--- src/rtl/ddr_pkg.sv ---
// Shared definitions for the DDR note engine: speed encoding, per-tick step lookup and
// an index-width helper that never returns zero.
package ddr_pkg;

    typedef enum logic [1:0] {
        SpeedSlow      = 2'b00,
        SpeedNormal    = 2'b01,
        SpeedFast      = 2'b10,
        SpeedNormalAlt = 2'b11
    } speed_e;

    localparam int unsigned StepW = 3;

    function automatic logic [StepW-1:0] step_px(input logic [1:0] speed);
        logic [StepW-1:0] px;
        unique case (speed_e'(speed))
            SpeedSlow:      px = 3'd1;
            SpeedNormal:    px = 3'd2;
            SpeedFast:      px = 3'd4;
            SpeedNormalAlt: px = 3'd2;
            default:        px = 3'd2;
        endcase
        return px;
    endfunction

    function automatic int unsigned idx_w(input int unsigned n);
        return (n > 1) ? $clog2(n) : 1;
    endfunction

endpackage

--- src/rtl/ddr_lane.sv ---
// One lane of falling notes: slot storage, free/hit priority selection, advance and miss
// detection, and rising-edge detection of the lane button.
module ddr_lane
    import ddr_pkg::*;
#(
    parameter int unsigned SLOTS  = 8,
    parameter int unsigned YW     = 9,
    parameter int unsigned HIT_Y  = 400,
    parameter int unsigned WINDOW = 16
) (
    input  logic              clk_i,
    input  logic              rst_i,
    input  logic              tick_i,
    input  logic [1:0]        speed_i,
    input  logic              spawn_i,
    input  logic              press_i,
    output logic              free_o,
    output logic              hit_o,
    output logic              miss_o,
    output logic [SLOTS-1:0]    slot_valid_o,
    output logic [SLOTS*YW-1:0] slot_y_o
);

    localparam int unsigned    YLo  = (HIT_Y > WINDOW) ? HIT_Y - WINDOW : 0;
    localparam logic [YW-1:0]  YLoV = YW'(YLo);
    localparam logic [YW:0]    YHiV = (YW+1)'(HIT_Y + WINDOW);

    logic [SLOTS-1:0] valid_q, valid_d;
    logic [YW-1:0]    y_q [SLOTS];
    logic [YW-1:0]    y_d [SLOTS];
    logic             press_q;
    logic             press_rise;
    logic [SLOTS-1:0] hit_sel, free_sel;
    logic             found_hit, found_free;
    logic [YW:0]      sum;

    function automatic logic in_window(input logic [YW-1:0] y);
        return (y >= YLoV) && ({1'b0, y} <= YHiV);
    endfunction

    // Lowest-index selection for both the judged slot and the spawn target.
    always_comb begin
        press_rise = press_i & ~press_q;
        hit_sel    = '0;
        free_sel   = '0;
        found_hit  = 1'b0;
        found_free = 1'b0;
        for (int i = 0; i < SLOTS; i++) begin
            if (!found_hit && press_rise && valid_q[i] && in_window(y_q[i])) begin
                hit_sel[i] = 1'b1;
                found_hit  = 1'b1;
            end
            if (!found_free && !valid_q[i]) begin
                free_sel[i] = 1'b1;
                found_free  = 1'b1;
            end
        end
    end

    // Judging sees pre-advance y, so a hit slot is cleared before it could be missed.
    always_comb begin
        valid_d = valid_q;
        y_d     = y_q;
        miss_o  = 1'b0;
        sum     = '0;
        for (int i = 0; i < SLOTS; i++) begin
            if (valid_q[i]) begin
                if (hit_sel[i]) begin
                    valid_d[i] = 1'b0;
                end else if (tick_i) begin
                    sum = {1'b0, y_q[i]} + (YW+1)'(step_px(speed_i));
                    if (sum > YHiV) begin
                        valid_d[i] = 1'b0;
                        miss_o     = 1'b1;
                    end else begin
                        y_d[i] = sum[YW-1:0];
                    end
                end
            end else if (spawn_i && free_sel[i]) begin
                valid_d[i] = 1'b1;
                y_d[i]     = '0;
            end
        end
    end

    always_ff @(posedge clk_i or posedge rst_i) begin
        if (rst_i) begin
            valid_q <= '0;
            press_q <= 1'b1;
            for (int i = 0; i < SLOTS; i++) begin
                y_q[i] <= '0;
            end
        end else begin
            valid_q <= valid_d;
            press_q <= press_i;
            for (int i = 0; i < SLOTS; i++) begin
                y_q[i] <= y_d[i];
            end
        end
    end

    always_comb begin
        slot_y_o = '0;
        for (int i = 0; i < SLOTS; i++) begin
            slot_y_o[i*YW +: YW] = y_q[i];
        end
    end

    assign free_o       = found_free;
    assign hit_o        = found_hit;
    assign slot_valid_o = valid_q;

endmodule

--- src/rtl/ddr_lane_judge.sv ---
// DDR note engine top: per-lane note storage, spawn routing, score/combo accumulation and
// a registered read port for the renderer.
module ddr_lane_judge
    import ddr_pkg::*;
#(
    parameter int unsigned LANES       = 4,
    parameter int unsigned SLOTS       = 8,
    parameter int unsigned YW          = 9,
    parameter int unsigned HIT_Y       = 400,
    parameter int unsigned WINDOW      = 16,
    parameter int unsigned SCORE_W     = 15,
    parameter int unsigned COMBO_BONUS = 8
) (
    input  logic                      dclk,
    input  logic                      reset,
    input  logic                      tick,
    input  logic [1:0]                speed,
    input  logic                      spawn_valid,
    input  logic [idx_w(LANES)-1:0]   spawn_lane,
    output logic                      spawn_ready,
    input  logic [LANES-1:0]          press,
    input  logic [idx_w(LANES)-1:0]   rd_lane,
    input  logic [idx_w(SLOTS)-1:0]   rd_slot,
    output logic                      rd_valid,
    output logic [YW-1:0]             rd_y,
    output logic [LANES-1:0]          hit_pulse,
    output logic [LANES-1:0]          miss_pulse,
    output logic [SCORE_W-1:0]        score,
    output logic [SCORE_W-1:0]        combo
);

    localparam int unsigned LW = idx_w(LANES);
    localparam int unsigned SW = idx_w(SLOTS);
    localparam int unsigned CW = LW + 1;
    localparam int unsigned AW = SCORE_W + CW + 1;
    localparam logic [SCORE_W-1:0] ScoreMax = '1;

    logic [LANES-1:0]          lane_free, lane_hit, lane_miss, spawn_en;
    logic [LANES*SLOTS-1:0]    all_valid;
    logic [LANES*SLOTS*YW-1:0] all_y;

    logic [CW-1:0]      n_hits;
    logic [CW:0]        inc;
    logic [AW-1:0]      score_sum, combo_sum;
    logic [SCORE_W-1:0] score_q, score_d, combo_q, combo_d;
    logic [LANES-1:0]   hit_q, miss_q;
    logic               rd_valid_q, rd_valid_d;
    logic [YW-1:0]      rd_y_q, rd_y_d;

    for (genvar l = 0; l < LANES; l++) begin : g_lane
        ddr_lane #(
            .SLOTS  (SLOTS),
            .YW     (YW),
            .HIT_Y  (HIT_Y),
            .WINDOW (WINDOW)
        ) u_lane (
            .clk_i        (dclk),
            .rst_i        (reset),
            .tick_i       (tick),
            .speed_i      (speed),
            .spawn_i      (spawn_en[l]),
            .press_i      (press[l]),
            .free_o       (lane_free[l]),
            .hit_o        (lane_hit[l]),
            .miss_o       (lane_miss[l]),
            .slot_valid_o (all_valid[l*SLOTS +: SLOTS]),
            .slot_y_o     (all_y[l*SLOTS*YW +: SLOTS*YW])
        );
    end

    always_comb begin
        spawn_ready = 1'b0;
        spawn_en    = '0;
        for (int l = 0; l < LANES; l++) begin
            if (spawn_lane == LW'(l)) begin
                spawn_ready = lane_free[l];
                spawn_en[l] = spawn_valid & lane_free[l];
            end
        end
    end

    // Bonus is decided on the combo value held at the start of the cycle.
    always_comb begin
        n_hits = '0;
        for (int l = 0; l < LANES; l++) begin
            n_hits = n_hits + CW'(lane_hit[l]);
        end
        inc       = (combo_q >= SCORE_W'(COMBO_BONUS)) ? {n_hits, 1'b0} : {1'b0, n_hits};
        score_sum = AW'(score_q) + AW'(inc);
        combo_sum = AW'(combo_q) + AW'(n_hits);
        score_d   = (score_sum > AW'(ScoreMax)) ? ScoreMax : score_sum[SCORE_W-1:0];
        if (|lane_miss) begin
            combo_d = '0;
        end else begin
            combo_d = (combo_sum > AW'(ScoreMax)) ? ScoreMax : combo_sum[SCORE_W-1:0];
        end
    end

    always_comb begin
        rd_valid_d = 1'b0;
        rd_y_d     = '0;
        for (int l = 0; l < LANES; l++) begin
            for (int s = 0; s < SLOTS; s++) begin
                if (rd_lane == LW'(l) && rd_slot == SW'(s)) begin
                    rd_valid_d = all_valid[l*SLOTS + s];
                    rd_y_d     = all_y[(l*SLOTS + s)*YW +: YW];
                end
            end
        end
    end

    always_ff @(posedge dclk or posedge reset) begin
        if (reset) begin
            score_q    <= '0;
            combo_q    <= '0;
            hit_q      <= '0;
            miss_q     <= '0;
            rd_valid_q <= 1'b0;
            rd_y_q     <= '0;
        end else begin
            score_q    <= score_d;
            combo_q    <= combo_d;
            hit_q      <= lane_hit;
            miss_q     <= lane_miss;
            rd_valid_q <= rd_valid_d;
            rd_y_q     <= rd_y_d;
        end
    end

    assign score      = score_q;
    assign combo      = combo_q;
    assign hit_pulse  = hit_q;
    assign miss_pulse = miss_q;
    assign rd_valid   = rd_valid_q;
    assign rd_y       = rd_y_q;

endmodule

--- config.mk ---
export PLATFORM = asap7
export DESIGN_NAME = ddr_lane_judge
export DESIGN_NICKNAME = d
export VERILOG_FILES = /design/src/rtl/ddr_pkg.sv /design/src/rtl/ddr_lane.sv /design/src/rtl/ddr_lane_judge.sv
export SDC_FILE = /design/constraint.sdc
export NUM_CORES = 1
export LEC_CHECK = 0
export BUFFER_PORTS_ARGS = -buffer_cell BUFx2_ASAP7_75t_R
export CORE_AREA = 2.5 2.5 35.5 60.4
export CORNER = TC
export DETAILED_ROUTE_END_ITERATION = 16
export DIE_AREA = 0 0 38 62.9
export GPL_TIMING_DRIVEN = 1
export SLEW_MARGIN = 0
export SYNTH_ARGS = -nofsm -noshare
export SYNTH_HDL_FRONTEND = slang
export SYNTH_HIERARCHICAL = 1
export SYNTH_MINIMUM_KEEP_SIZE = 0
export SYNTH_SLANG_ARGS = --single-unit
--- constraint.sdc ---
# times in ps, capacitances in fF
create_clock -name dclk -period 2090 [get_ports dclk]
set_input_delay 418 -clock dclk [delete_from_list [all_inputs] [get_ports dclk]]
set_output_delay 418 -clock dclk [all_outputs]
set_load 2 [all_outputs]
* Word level (Yosys, flattened, before mapping)
Index checks and enable logic that the tools add are counted.
** Word-level totals
- RAM bits :: 0
- Bits in registers :: 372
- Bits of input ports :: 17
- Bits in read-only memories :: 0
- Memories :: 0
- Logic and storage cells :: 1382
- Latch bits :: 0
- Output and inout port bits :: 49
** Cells by class
- $lt $le $gt $ge :: 99
- Multipliers :: 0
- Divide/modulo/power cells :: 0
- Shift-type cells :: 0
- Reduce and logical (&&, ||, !) cells :: 366
- Muxes and demuxes :: 710
- Add/subtract/negate cells :: 37
- Bitwise logic cells :: 12
- Equal/unequal tests :: 112
** Operator list (count)
- $mux W9 :: 192
- $mux W1 :: 448
- $add A9 B3 Y10 :: 32
- $gt A10 B9 Y1 const B :: 32
- $ge A9 B9 Y1 const B :: 32
- $le A9 B9 Y1 const B :: 32
- $logic_and A1 B1 Y1 :: 216
- $mux W3 :: 65
- $ne A2 B2 Y1 const B :: 96
- $reduce_and A4 Y1 :: 32
- $logic_not A1 Y1 :: 80
- $reduce_bool A2 Y1 :: 32
- $mux W15 :: 3
- $gt A16 B15 Y1 const B :: 2
- $add A15 B3 Y16 :: 1
- $add A15 B4 Y16 :: 1
- $ge A15 B4 Y1 const B :: 1
- $eq A2 B2 Y1 const B :: 6
- $eq A3 B3 Y1 const B :: 4
- $pmux W3 S3 :: 1
- $and A1 B1 Y1 :: 8
- $eq A2 B1 Y1 const B :: 3
- $eq A3 B2 Y1 const B :: 2
- $logic_not A2 Y1 :: 3
- other kinds (9) :: 12

* Longest topological paths before layout
Gate-level depths: netlist of the first run.
- Depth after elaboration :: 50
- Mapped depth :: 24
- Gate-level depth less buffers :: 23

* Modules after synthesis
The synthesis of the first run kept the hierarchy.
** Modules (own cells, without submodules)
- ddr_lane at g_lane[0].u_lane ... :: area each 101.025 sq um, seq. area each 30.705 sq um, instances 3, cells an instance 775
- ddr_lane at g_lane[3].u_lane :: area each 97.846 sq um, seq. area each 30.705 sq um, instances 1, cells an instance 765
- ddr_lane_judge :: area each 71.427 sq um, seq. area each 18.196 sq um, instances 1, cells an instance 579

* Worst setup path before layout of the first run
No wires, ideal clock.
- Kind :: input-to-reg
- Start :: input port press[1]
- End :: register score_q[4] (netlist: score[4])
- Path buffers :: 0
- Data arrival time :: 1160.7 ps
- Library setup time :: 18.8 ps
- Setup slack :: 910.4 ps
- Stages on the path :: 23
- Data required time :: 2071.2 ps
- Cell sequence :: NAND2x1 > OR5x1 > OA222x2 > AND3x1 > INVx1 > OR4x1 > INVx1 > FAx1 > XOR2x2 > OR2x2 > OAI21x1 > FAx1 > INVx1 > FAx1 > FAx1 > OR3x1 > OR2x2 > OR2x2 > OR3x1 > OR2x2 > OR3x1 > NOR2x1 > OR2x2
** On the way
- Word-level cells in the longest chain between the ends :: 46
** RTL lines
- from (decl) :: RTL line ddr_lane_judge.sv:21 : input logic [LANES-1:0] press,
- $and A1 B1 Y1 * :: RTL line ddr_lane.sv:43 : press_rise = press_i & ~press_q;
- $logic_and A1 B1 Y1 (2 in series) :: RTL line ddr_lane.sv:49 : if (!found_hit && press_rise && valid_q[i] && in_window(y_q[i])) begin
- $mux W1 :: RTL line ddr_lane.sv:49
- $logic_not A1 Y1 :: RTL line ddr_lane.sv:49
- $logic_and A1 B1 Y1 (3 in series) :: RTL line ddr_lane.sv:49
- $mux W1 :: RTL line ddr_lane.sv:49
- $logic_not A1 Y1 :: RTL line ddr_lane.sv:49
- $logic_and A1 B1 Y1 (3 in series) :: RTL line ddr_lane.sv:49
- (+26 left out)
- net lane_hit[1] :: RTL line ddr_lane_judge.sv:38 : logic [LANES-1:0] lane_free, lane_hit, lane_miss, spawn_en;
- $add A1 B1 Y2 * :: RTL line ddr_lane_judge.sv:86 : n_hits = n_hits + CW'(lane_hit[l]);
- $add A2 B1 Y3 * :: RTL line ddr_lane_judge.sv:86
- $add A3 B1 Y3 * :: RTL line ddr_lane_judge.sv:86
- $mux W4 * :: RTL line ddr_lane_judge.sv:88 : inc = (combo_q >= SCORE_W'(COMBO_BONUS)) ? {n_hits, 1'b0} : {1'b0, n_hits};
- $add A15 B4 Y16 * :: RTL line ddr_lane_judge.sv:89 : score_sum = AW'(score_q) + AW'(inc);
- $gt A16 B15 Y1 :: RTL line ddr_lane_judge.sv:91 : score_d = (score_sum > AW'(ScoreMax)) ? ScoreMax : score_sum[SCORE_W-1:0];
- $mux W15 * :: RTL line ddr_lane_judge.sv:91
- net score_d[4] :: RTL line ddr_lane_judge.sv:45 : logic [SCORE_W-1:0] score_q, score_d, combo_q, combo_d;
- to (signal assigned) :: RTL line ddr_lane_judge.sv:121 : score_q <= score_d;
- to (decl) :: RTL line ddr_lane_judge.sv:45
Mark *: on every way through the listed nets, which the timed path passes. The rest lies on a longest branch.
A chain may end at the register's enable or synchronous reset.

* Final worst setup path of the first run
- Start :: input port press[1]
- End :: register score_q[8] (netlist: score[8])
Same word-level chain as after synthesis.

==> results by group, run 1 <==
Finish
  – Cell area after layout: 503 um2
  – Nets: 3962
  – Most common cell after layout, fill and taps aside: INVx1
  – Fillers: 8563
  – Util after Layout: 26.6%
  – Diode count: 0
  – Share of layout cells above drive strength 1: 24.5%
  – Most frequent cells in the layout: 476 x INVx1, 372 x DFFASRHQNx1, 372 x TIEHIx1, 249 x AO21x1, 209 x NOR2x1
  – Synthesis-to-layout area growth: 6.53%

Job
  – Max cap viols: 0

Global routing
  – GR Overflow Total: 0
  – Global-route wire length before repair: 21500 um
  – Total GRT Usage: 7.26%
  – Vias in the first global route: 33847
  – Largest net degree at the start of global routing: 82

STA
  – Slew @ Worst Pin: 269 ps
  – Final Skew: 9.43 ps
  – Final Hold Viols: 0
  – Slew Viols, Final: 0
  – Final period util: 58.1%
  – Setup Viol. Count Final: 0
  – RSZ-0062 raised after global routing: false
  – Max Fclk: 823 MHz
  – Fin crit period: 1215 ps
  – Final TNS setup: 0 ps
  – Max transition margin: 15.9%

CTS
  – Post-CTS Setup Repair Bufs: 0
  – Clk slew on worst S/H paths: 17 ps
  – Clk buf depth: 3
  – CTS H-tree lvls: 1
  – Hold-fix buffers at CTS: 0
  – CTS tree: built
  – Cts repair resizes: 0
  – TritonCTS Sinks: 372
  – Clock latency on the worst-skew pair: 87 ps
  – Clk root buf: BUFx16f
  – Inserted Clock Buffers: 22

Die
  – IO Count: 66
  – CORE AREA: 0.00189 mm2
  – Die height: 62.9 um
  – Total die area: 0.00239 mm2
  – # rows: 213
  – Initial Util: 24.9%
  – Die width: 38 um

Routing
  – TritonRoute pass-1 iters: 5
  – # DRC: 0
  – Antenna Nets Post-Route: 0
  – Vias per cell: 8.67
  – Vias: 38784
  – WL/cell: 3.41 um
  – Wirelength, routed: 15200 um
  – DRT iter0 DRCs: 1161

Yosys
  – Yosys Warn Count: 36
  – Post-Syn Area: 472 um2
  – Yosys cell types: 57
  – Synthesized flop and latch total: 372
  – Register area share after synthesis: 29.9%
  – Syn_area_per_cell: 0.129 um2
  – Cell count after synthesis: 3669
  – Asr flop ratio synth: 100%
  – Top FF cell, synth: DFFASRHQNx1

Outcome
  – Status: finished, final reports clean

Critical path
  – Startpoint class of the critical path: primary input
  – Type of the worst setup path: primary input to flop
  – Worst EP required: 2153 ps
  – CP max FO: 10
  – CP endpoint kind: flop
  – Crit path DAT: 1277 ps

Power
  – P_leak: 380 nW
  – Pwr per Cell Area: 1900 mW/mm2
  – Max IR drop VDD: 823 uV

Place
  – GPL Wtd Cong: 0.624
  – IO buf count: 65
  – Placed inst area: 491 um2
  – Post-DP HPWL: 11900 um

Hold path
  – Hold Crit Class: flop to flop
[worst max-delay path: stages]
cell	delay (ps)
BUFx2	20
NAND2x1	36
OR5x1	37
OA222x2	40
AND3x1	34
INVx1	14
OR4x1	57
INVx1	26
FAx1	83
XOR2x2	58
OR2x2	25
OAI21x1	14
FAx1	25
INVx1	18
FAx1	30
FAx1	41
OR3x1	44
OR2x2	30
OR2x2	30
OR3x1	39
OR2x2	33
OR3x1	43
NOR2x1	41
OR2x2	34
[synthesized netlist by cell type (65+ instances only)]
cell type    count  area, um2
OA21x2         159       16.2
OR4x1          102       10.4
AND3x1         193       16.9
OR2x2          108       9.45
AND2x2         194       17.0
NOR2x1         209       18.3
INVx1          481       21.0
OAI21x1         96       11.2
AO21x1         249       21.8
OR3x1          188       16.4
NAND2x1        108       9.45
AO32x1          73       8.51
AO221x1        145       21.1
BUFx2          128       9.33
AOI21x1         65       7.58
AND4x1          68       6.94
AND5x1          66       7.70
DFFASRHQNx1    372        141
OA211x2         96       11.2
[per-stage QoR]
step           power [mW]  std cells  hold WS [ps]  setup slack (ps)
6_report            0.957       4471          62.2               875
5_1_grt             0.984       4471          62.6               838
4_1_cts             0.954       4471          61.9               881
3_5_place_dp        0.747       4432          61.6               789
3_3_place_gp        0.744       4432          62.2               793
2_1_floorplan       0.691       4036          59.0               910
[metal layers]
layer | up-vias | GRT usage (%) | wire (um)
M3 | 2581 | 17.6 | 8620
M5 | 0 | 3.55 | 1150
M4 | 415 | 1.16 | 1190
M1 | 13477 | - | -
M6 | 0 | 0 | 0
M2 | 22311 | 12.5 | 4290
M7 | - | 0 | 0
[cell families after synthesis]
kind of cell               count (synthesis)  synth area share (%)
and+or+nand+nor                         1381                  28.2
other                                      5                0.0463
xor gates and xnor gates                  48                  1.64
adders and majority gates                 22                 0.951
DFF                                      372                  29.9
buffers and inverters                    723                  8.89
AOI/OAI and AO/OA                       1118                  30.4
[cell type report]
type                    count  area, um2  share of cell area, %
repair buffers             76       5.85                   1.16
flip-flops and latches    372        141                   28.0
well taps                 533       15.5                   3.09
multi-input cells        2569        289                   57.5
tie cells                 372       16.3                   3.23
clock buffers              32       11.3                   2.25
inverters                 510       23.2                   4.62
clock inverters             7      0.875                  0.174
[path summary, 6_finish.rpt]
kind | slack [ps] | cells after the start | startpoint | end
max | 875 | 24 | press[1] | score[8]$_DFF_PP0_
min | 62 | 1 | g_lane[1].u_lane/slot_y_o[53]$_DFFE_PP0P_ | g_lane[1].u_lane/slot_y_o[53]$_DFFE_PP0P_
max reg2reg | 1147 | 21 | g_lane[3].u_lane/slot_valid_o[4]$_DFF_PP0_ | score[8]$_DFF_PP0_
min reg2reg | 62 | 1 | g_lane[1].u_lane/slot_y_o[53]$_DFFE_PP0P_ | g_lane[1].u_lane/slot_y_o[53]$_DFFE_PP0P_
max in group asynchronous | 1519 | 3 | reset | g_lane[3].u_lane/press_q$_DFF_PP1_
min in group asynchronous | 371 | 2 | reset | rd_y[6]$_DFF_PP0_
[power breakdown]
part | total (mW) | switching (mW) | internal [mW]
registers | 0.343 | 0.104 | 0.239
logic | 0.406 | 0.224 | 0.182
clock network | 0.208 | 0.0849 | 0.123
[flip-flops by register name, summed over array words and instances (netlist names)]
name                        cells
rd_valid                        1
g_lane.u_lane/slot_valid_o     32
score                          15
g_lane.u_lane/press_q           4
hit_pulse                       4
miss_pulse                      4
rd_y                            9
g_lane.u_lane/slot_y_o        288
combo                          15
(Power assumes the default switching activity.)
==> run 2, diff against run 1 <==
Clock period 2090 ps to 1060 ps, I/O delays scaled along.
==> run 2 against run 1 <==
  * Register-to-register slack got worse by 980 ps
  * Clock power increased by 88%
  * First-iteration DRC count increased by 7.1%
  * Die area unchanged
  * Worst hold slack improved by 0.46 ps
  * Cell count increased by 0.25%
  * Clock skew increased by 4.6 ps
  * Via count about the same
  * Critical endpoint unchanged
  * Largest cell class unchanged
  * Highest routed layer is now M7
==> results by group, run 2 (synthesis gave the netlist of run 1 again) <==
CTS
  – Clk slew on worst S/H paths: 19 ps
  – Inserted Clock Buffers: 22
  – TritonCTS Sinks: 372
  – CTS H-tree lvls: 1
  – Cts repair resizes: 0
  – Hold-fix buffers at CTS: 0
  – Clk root buf: BUFx16f
  – CTS tree: built
  – Post-CTS Setup Repair Bufs: 0
  – Clock latency on the worst-skew pair: 93 ps
  – Clk buf depth: 3

Power
  – Max IR drop VDD: 1970 uV
  – Final Total Pwr: 1.87 mW
  – P_leak: 380 nW
  – Pwr per Cell Area: 3720 mW/mm2

Global routing
  – Global-route wire length before repair: 21500 um
  – Total GRT Usage: 7.26%
  – Vias in the first global route: 33908
  – GR Overflow Total: 0
  – Largest net degree at the start of global routing: 82

STA
  – Max transition margin: 17.7%
  – Slew Viols, Final: 0
  – Fin crit period: 959 ps
  – Final Hold Viols: 0
  – Slew @ Worst Pin: 263 ps
  – Final period util: 90.5%
  – Setup Viol. Count Final: 0
  – RSZ-0062 raised after global routing: false
  – Final Skew: 14.1 ps
  – Final TNS setup: 0 ps
  – Max Fclk: 1040 MHz

Hold path
  – Hold depth: 1
  – Hold Crit Class: flop to flop

Finish
  – Multi-input logic area: 289 um2
  – Share of layout cells above drive strength 1: 24.7%
  – Register area: 141 um2
  – Most frequent cells in the layout: 476 x INVx1, 372 x DFFASRHQNx1, 372 x TIEHIx1, 249 x AO21x1, 209 x NOR2x1
  – Diode count: 0
  – Nets: 3973
  – Max reg flops: 288
  – Most common cell after layout, fill and taps aside: INVx1
  – Synthesis-to-layout area growth: 6.61%
  – Cell area after layout: 504 um2
  – Fillers: 8491

Routing
  – Vias: 38794
  – DRT iter0 DRCs: 1243
  – Vias per cell: 8.66
  – Wirelength, routed: 15200 um
  – Antenna Nets Post-Route: 0
  – WL/cell: 3.40 um
  – TritonRoute pass-1 iters: 6
  – # DRC: 0

Place
  – IO buf count: 65
  – Post-DP HPWL: 11900 um
  – GPL Wtd Cong: 0.640
  – Placed inst area: 492 um2

Critical path
  – Worst EP required: 1125 ps
  – Worst Path Buf+Inv: 6
  – Slowest CP cell: OR4x1
  – CP endpoint kind: flop
  – Top delay family on crit path: simple AND/OR/NAND/NOR gates
  – Startpoint class of the critical path: primary input
  – CP max FO: 10
  – Largest stage delay on the critical path: 52 ps
  – Crit path DAT: 1024 ps
  – Levels on crit path: 25
  – FF-to-FF path depth: 24
  – Type of the worst setup path: primary input to flop

Die
  – Die height: 62.9 um
  – Total die area: 0.00239 mm2
  – IO Count: 66
  – # rows: 213
  – Initial Util: 24.9%
  – Die width: 38 um
  – CORE AREA: 0.00189 mm2

Outcome
  – Status: finished, final reports clean

Job
  – Max cap viols: 0
run 2: layout make-up:
type | instances | share of cell area [%]
multi-input combinational | 2569 | 57.4
clock inverter | 10 | 0.226
sequential | 372 | 28.0
inverter | 510 | 4.61
timing repair buffer | 87 | 1.38
tie | 372 | 3.23
tap | 533 | 3.09
clock buffer | 29 | 2.06
run 2: metal layers:
layer / vias up / GRT usage (%) / wire [um]
M6: 10 / 0.0103 / 1
M7: - / 0.0618 / 17
M3: 2586 / 17.7 / 8690
M5: 10 / 3.05 / 951
M1: 13500 / - / -
M2: 22372 / 12.8 / 4360
M4: 316 / 1.06 / 1220
run 2: stage by stage:
step | hold WS (ps) | instances | util [%] | setup slack [ps]
2_1_floorplan | 59.0 | 4036 | - | 86.4
6_report | 62.7 | 4482 | 26.6 | 101
3_3_place_gp | 62.3 | 4443 | 26.0 | 27.5
4_1_cts | 63.3 | 4482 | 26.6 | 117
3_5_place_dp | 63.4 | 4443 | 26.0 | 21.0
5_1_grt | 64.1 | 4482 | 26.6 | 73.4
run 2: worst paths after layout:
check,start,end,slack [ps]
setup / recovery,press[0],score[8]$_DFF_PP0_,101
hold / removal,g_lane[3].u_lane/slot_y_o[17]$_DFFE_PP0P_,g_lane[3].u_lane/slot_y_o[17]$_DFFE_PP0P_,63
setup reg to reg,g_lane[1].u_lane/slot_y_o[22]$_DFFE_PP0P_,score[8]$_DFF_PP0_,163
hold reg to reg,g_lane[3].u_lane/slot_y_o[17]$_DFFE_PP0P_,g_lane[3].u_lane/slot_y_o[17]$_DFFE_PP0P_,63
max in group asynchronous,reset,g_lane[1].u_lane/press_q$_DFF_PP1_,673
min in group asynchronous,reset,g_lane[2].u_lane/slot_y_o[37]$_DFFE_PP0P_,172
run 2: worst reg2reg max path: stages (launching register included):
cell and delay (ps):
DFFASRHQNx1 87, AND5x1 46, NOR2x1 15, OA222x2 43
AND3x1 36, INVx1 15, OR4x1 56, INVx1 28
FAx1 52, BUFx3 30, XOR2x2 34, BUFx3 22
NAND3x1 16, FAx1 25, INVx1 18, FAx1 31
FAx1 31, OR3x1 41, OR2x2 31, OR2x2 30
OR3x1 38, OR2x2 33, OR3x1 44, NOR2x1 41
OR2x2 36
run 2: report_power, final:
group | total [mW] | internal, mW | leakage (nW) | switching, mW
registers | 0.671 | 0.471 | 59.8 | 0.200
clock network | 0.391 | 0.223 | 17.8 | 0.168
logic | 0.810 | 0.360 | 303 | 0.451
==> run 3, diff against run 2 <==
Settings changed: CORE_AREA 2.5 2.5 35.5 60.4 to 1 1 34 58.9, DIE_AREA 0 0 38 62.9 to 0 0 35 59.9.
==> run 3 against run 2 <==
  * Combinational power about the same
  * Via count down 0.36%
  * Clock power up 4%
  * Core utilization down 0.096 points
  * Non-clock buffer count down 3
  * Flip-flop and latch count unchanged
  * Sequential power about the same
  * Wire length up 0.12%
  * Fmax down 0.90%
  * Worst hold slack worse by 1.3 ps
  * Power up 0.86%
  * Critical path depth unchanged
==> results by group, run 3 (synthesis gave the netlist of run 1 again) <==
Outcome
  – Status: finished, final reports clean

STA
  – Fin crit period: 968 ps
  – Setup Viol. Count Final: 0
  – Final Hold Viols: 0
  – RSZ-0062 raised after global routing: false
  – Slew Viols, Final: 0
  – Max Fclk: 1030 MHz
  – Final Skew: 9.72 ps
  – Max transition margin: 26.1%
  – Final TNS setup: 0 ps
  – Slew @ Worst Pin: 236 ps
  – Final period util: 91.3%

Hold path
  – Hold Crit Class: flop to flop
  – Hold_sp: g_lane[3].u_lane/slot_y_o[17]$_DFFE_PP0P_
  – Hold EP: g_lane[3].u_lane/slot_y_o[17]$_DFFE_PP0P_
  – Hold depth: 1

CTS
  – CTS tree: built
  – Clk root buf: BUFx16f
  – Hold-fix buffers at CTS: 0
  – CTS H-tree lvls: 1
  – Inserted Clock Buffers: 22
  – Cts repair resizes: 0
  – Clk slew on worst S/H paths: 17 ps
  – Clock latency on the worst-skew pair: 86 ps
  – Clk buf depth: 3
  – TritonCTS Sinks: 372
  – Post-CTS Setup Repair Bufs: 0

Place
  – Placed inst area: 492 um2
  – GPL Wtd Cong: 0.645
  – Post-DP HPWL: 11900 um
  – DP Cell Count: 4443
  – IO buf count: 65

Critical path
  – FF-to-FF path depth: 24
  – Type of the worst setup path: primary input to flop
  – Crit path DAT: 1029 ps
  – Worst EP required: 1121 ps
  – CP endpoint kind: flop
  – R2r setup slk: 151 ps
  – Startpoint class of the critical path: primary input
  – R2R Path Start: g_lane[1].u_lane/slot_y_o[22]$_DFFE_PP0P_
  – Worst r2r dst: score[4]$_DFF_PP0_
  – CP max FO: 10

Die
  – Initial Util: 24.8%
  – CORE AREA: 0.00190 mm2
  – Total die area: 0.00210 mm2
  – Die width: 35 um
  – Die height: 59.9 um
  – # rows: 214
  – IO Count: 66

Routing
  – Wirelength, routed: 15300 um
  – Vias: 38656
  – WL/cell: 3.40 um
  – Vias per cell: 8.62
  – # DRC: 0
  – Antenna Nets Post-Route: 0
  – TritonRoute pass-1 iters: 5
  – DRT iter0 DRCs: 995

Global routing
  – Largest net degree at the start of global routing: 59
  – Global route hottest layer: M3
  – Global-route wire length before repair: 21600 um
  – GR Overflow Total: 0
  – GRT M4 Usage: 1.30%
  – M2 usage: 14.4%
  – M3 GRT Util: 20.2%
  – Vias in the first global route: 33903
  – Total GRT Usage: 8.33%

Finish
  – Finished Layout Cells: 4482
  – Nets: 3970
  – Max reg flops: 288
  – Most common cell after layout, fill and taps aside: INVx1
  – Diode count: 0
  – Synthesis-to-layout area growth: 6.73%
  – Share of layout cells above drive strength 1: 24.6%
  – Most frequent cells in the layout: 476 x INVx1, 372 x DFFASRHQNx1, 372 x TIEHIx1, 249 x AO21x1, 209 x NOR2x1
  – Cell area after layout: 504 um2
  – Util after Layout: 26.5%

Job
  – Max cap viols: 0

Power
  – Max IR drop VDD: 1780 uV
  – P_leak: 381 nW
  – Pwr per Cell Area: 3750 mW/mm2
run 3: metrics by stage:
stage | worst slack, ps | power [mW] | hold slack, ps
6_report | 92.0 | 1.89 | 61.4
4_1_cts | 90.6 | 1.88 | 61.5
2_1_floorplan | 86.4 | 1.36 | 59.0
5_1_grt | 53.7 | 1.94 | 62.1
3_5_place_dp | 0.350 | 1.47 | 61.6
3_3_place_gp | -3.25 | 1.47 | 61.7
run 3: worst max-delay path: stages:
cell and delay (ps):
BUFx2 19, NAND2x1 34, OR5x1 36, OA222x2 39
AND3x1 34, INVx1 14, OR4x1 44, INVx1 26
FAx1 52, BUFx3 28, XOR2x2 43, OR2x2 25
OAI21x1 14, FAx1 26, INVx1 18, FAx1 30
FAx1 40, OR3x1 44, OR2x2 30, OR2x2 30
OR3x1 37, OR2x2 33, OR3x1 43, NOR2x1 40
OR2x2 33
run 3: layout make-up:
type / count / area (um2)
clock buffer: 33 / 11.4
clock inverter: 6 / 0.831
fill: 8507 / 1400
inverter: 510 / 23.2
multi-input combinational: 2569 / 289
sequential: 372 / 141
tap: 536 / 15.6
tie: 372 / 16.3
timing repair buffer: 84 / 6.60
run 3: per-layer routing:
layer  part of all wire (%)  up-vias  wire length, um
M1                        -    13496                -
M2                       28    22254             4270
M3                       57     2557             8660
M4                      7.8      333             1190
M5                      7.4       10             1120
M6                    0.026        6                4
M7                     0.10        -               16
run 3: worst max-delay path by stage:
stage | start | endpoint | slack [ps] | cells past startpoint
3_3_place_gp | press[1] | score[4]$_DFF_PP0_ | -3 | 25
2_1_floorplan | press[1] | score[4]$_DFF_PP0_ | 86 | 23
3_5_place_dp | press[1] | score[8]$_DFF_PP0_ | 0.4 | 25
5_1_grt | press[1] | score[8]$_DFF_PP0_ | 54 | 25
6_report | press[0] | score[4]$_DFF_PP0_ | 92 | 25
4_1_cts | press[1] | score[8]$_DFF_PP0_ | 91 | 25
run 3: report_power, final:
group          internal, mW  switching, mW
Combinational         0.360          0.450
Sequential            0.471          0.199
Clock                 0.244          0.164
Total                  1.07          0.813
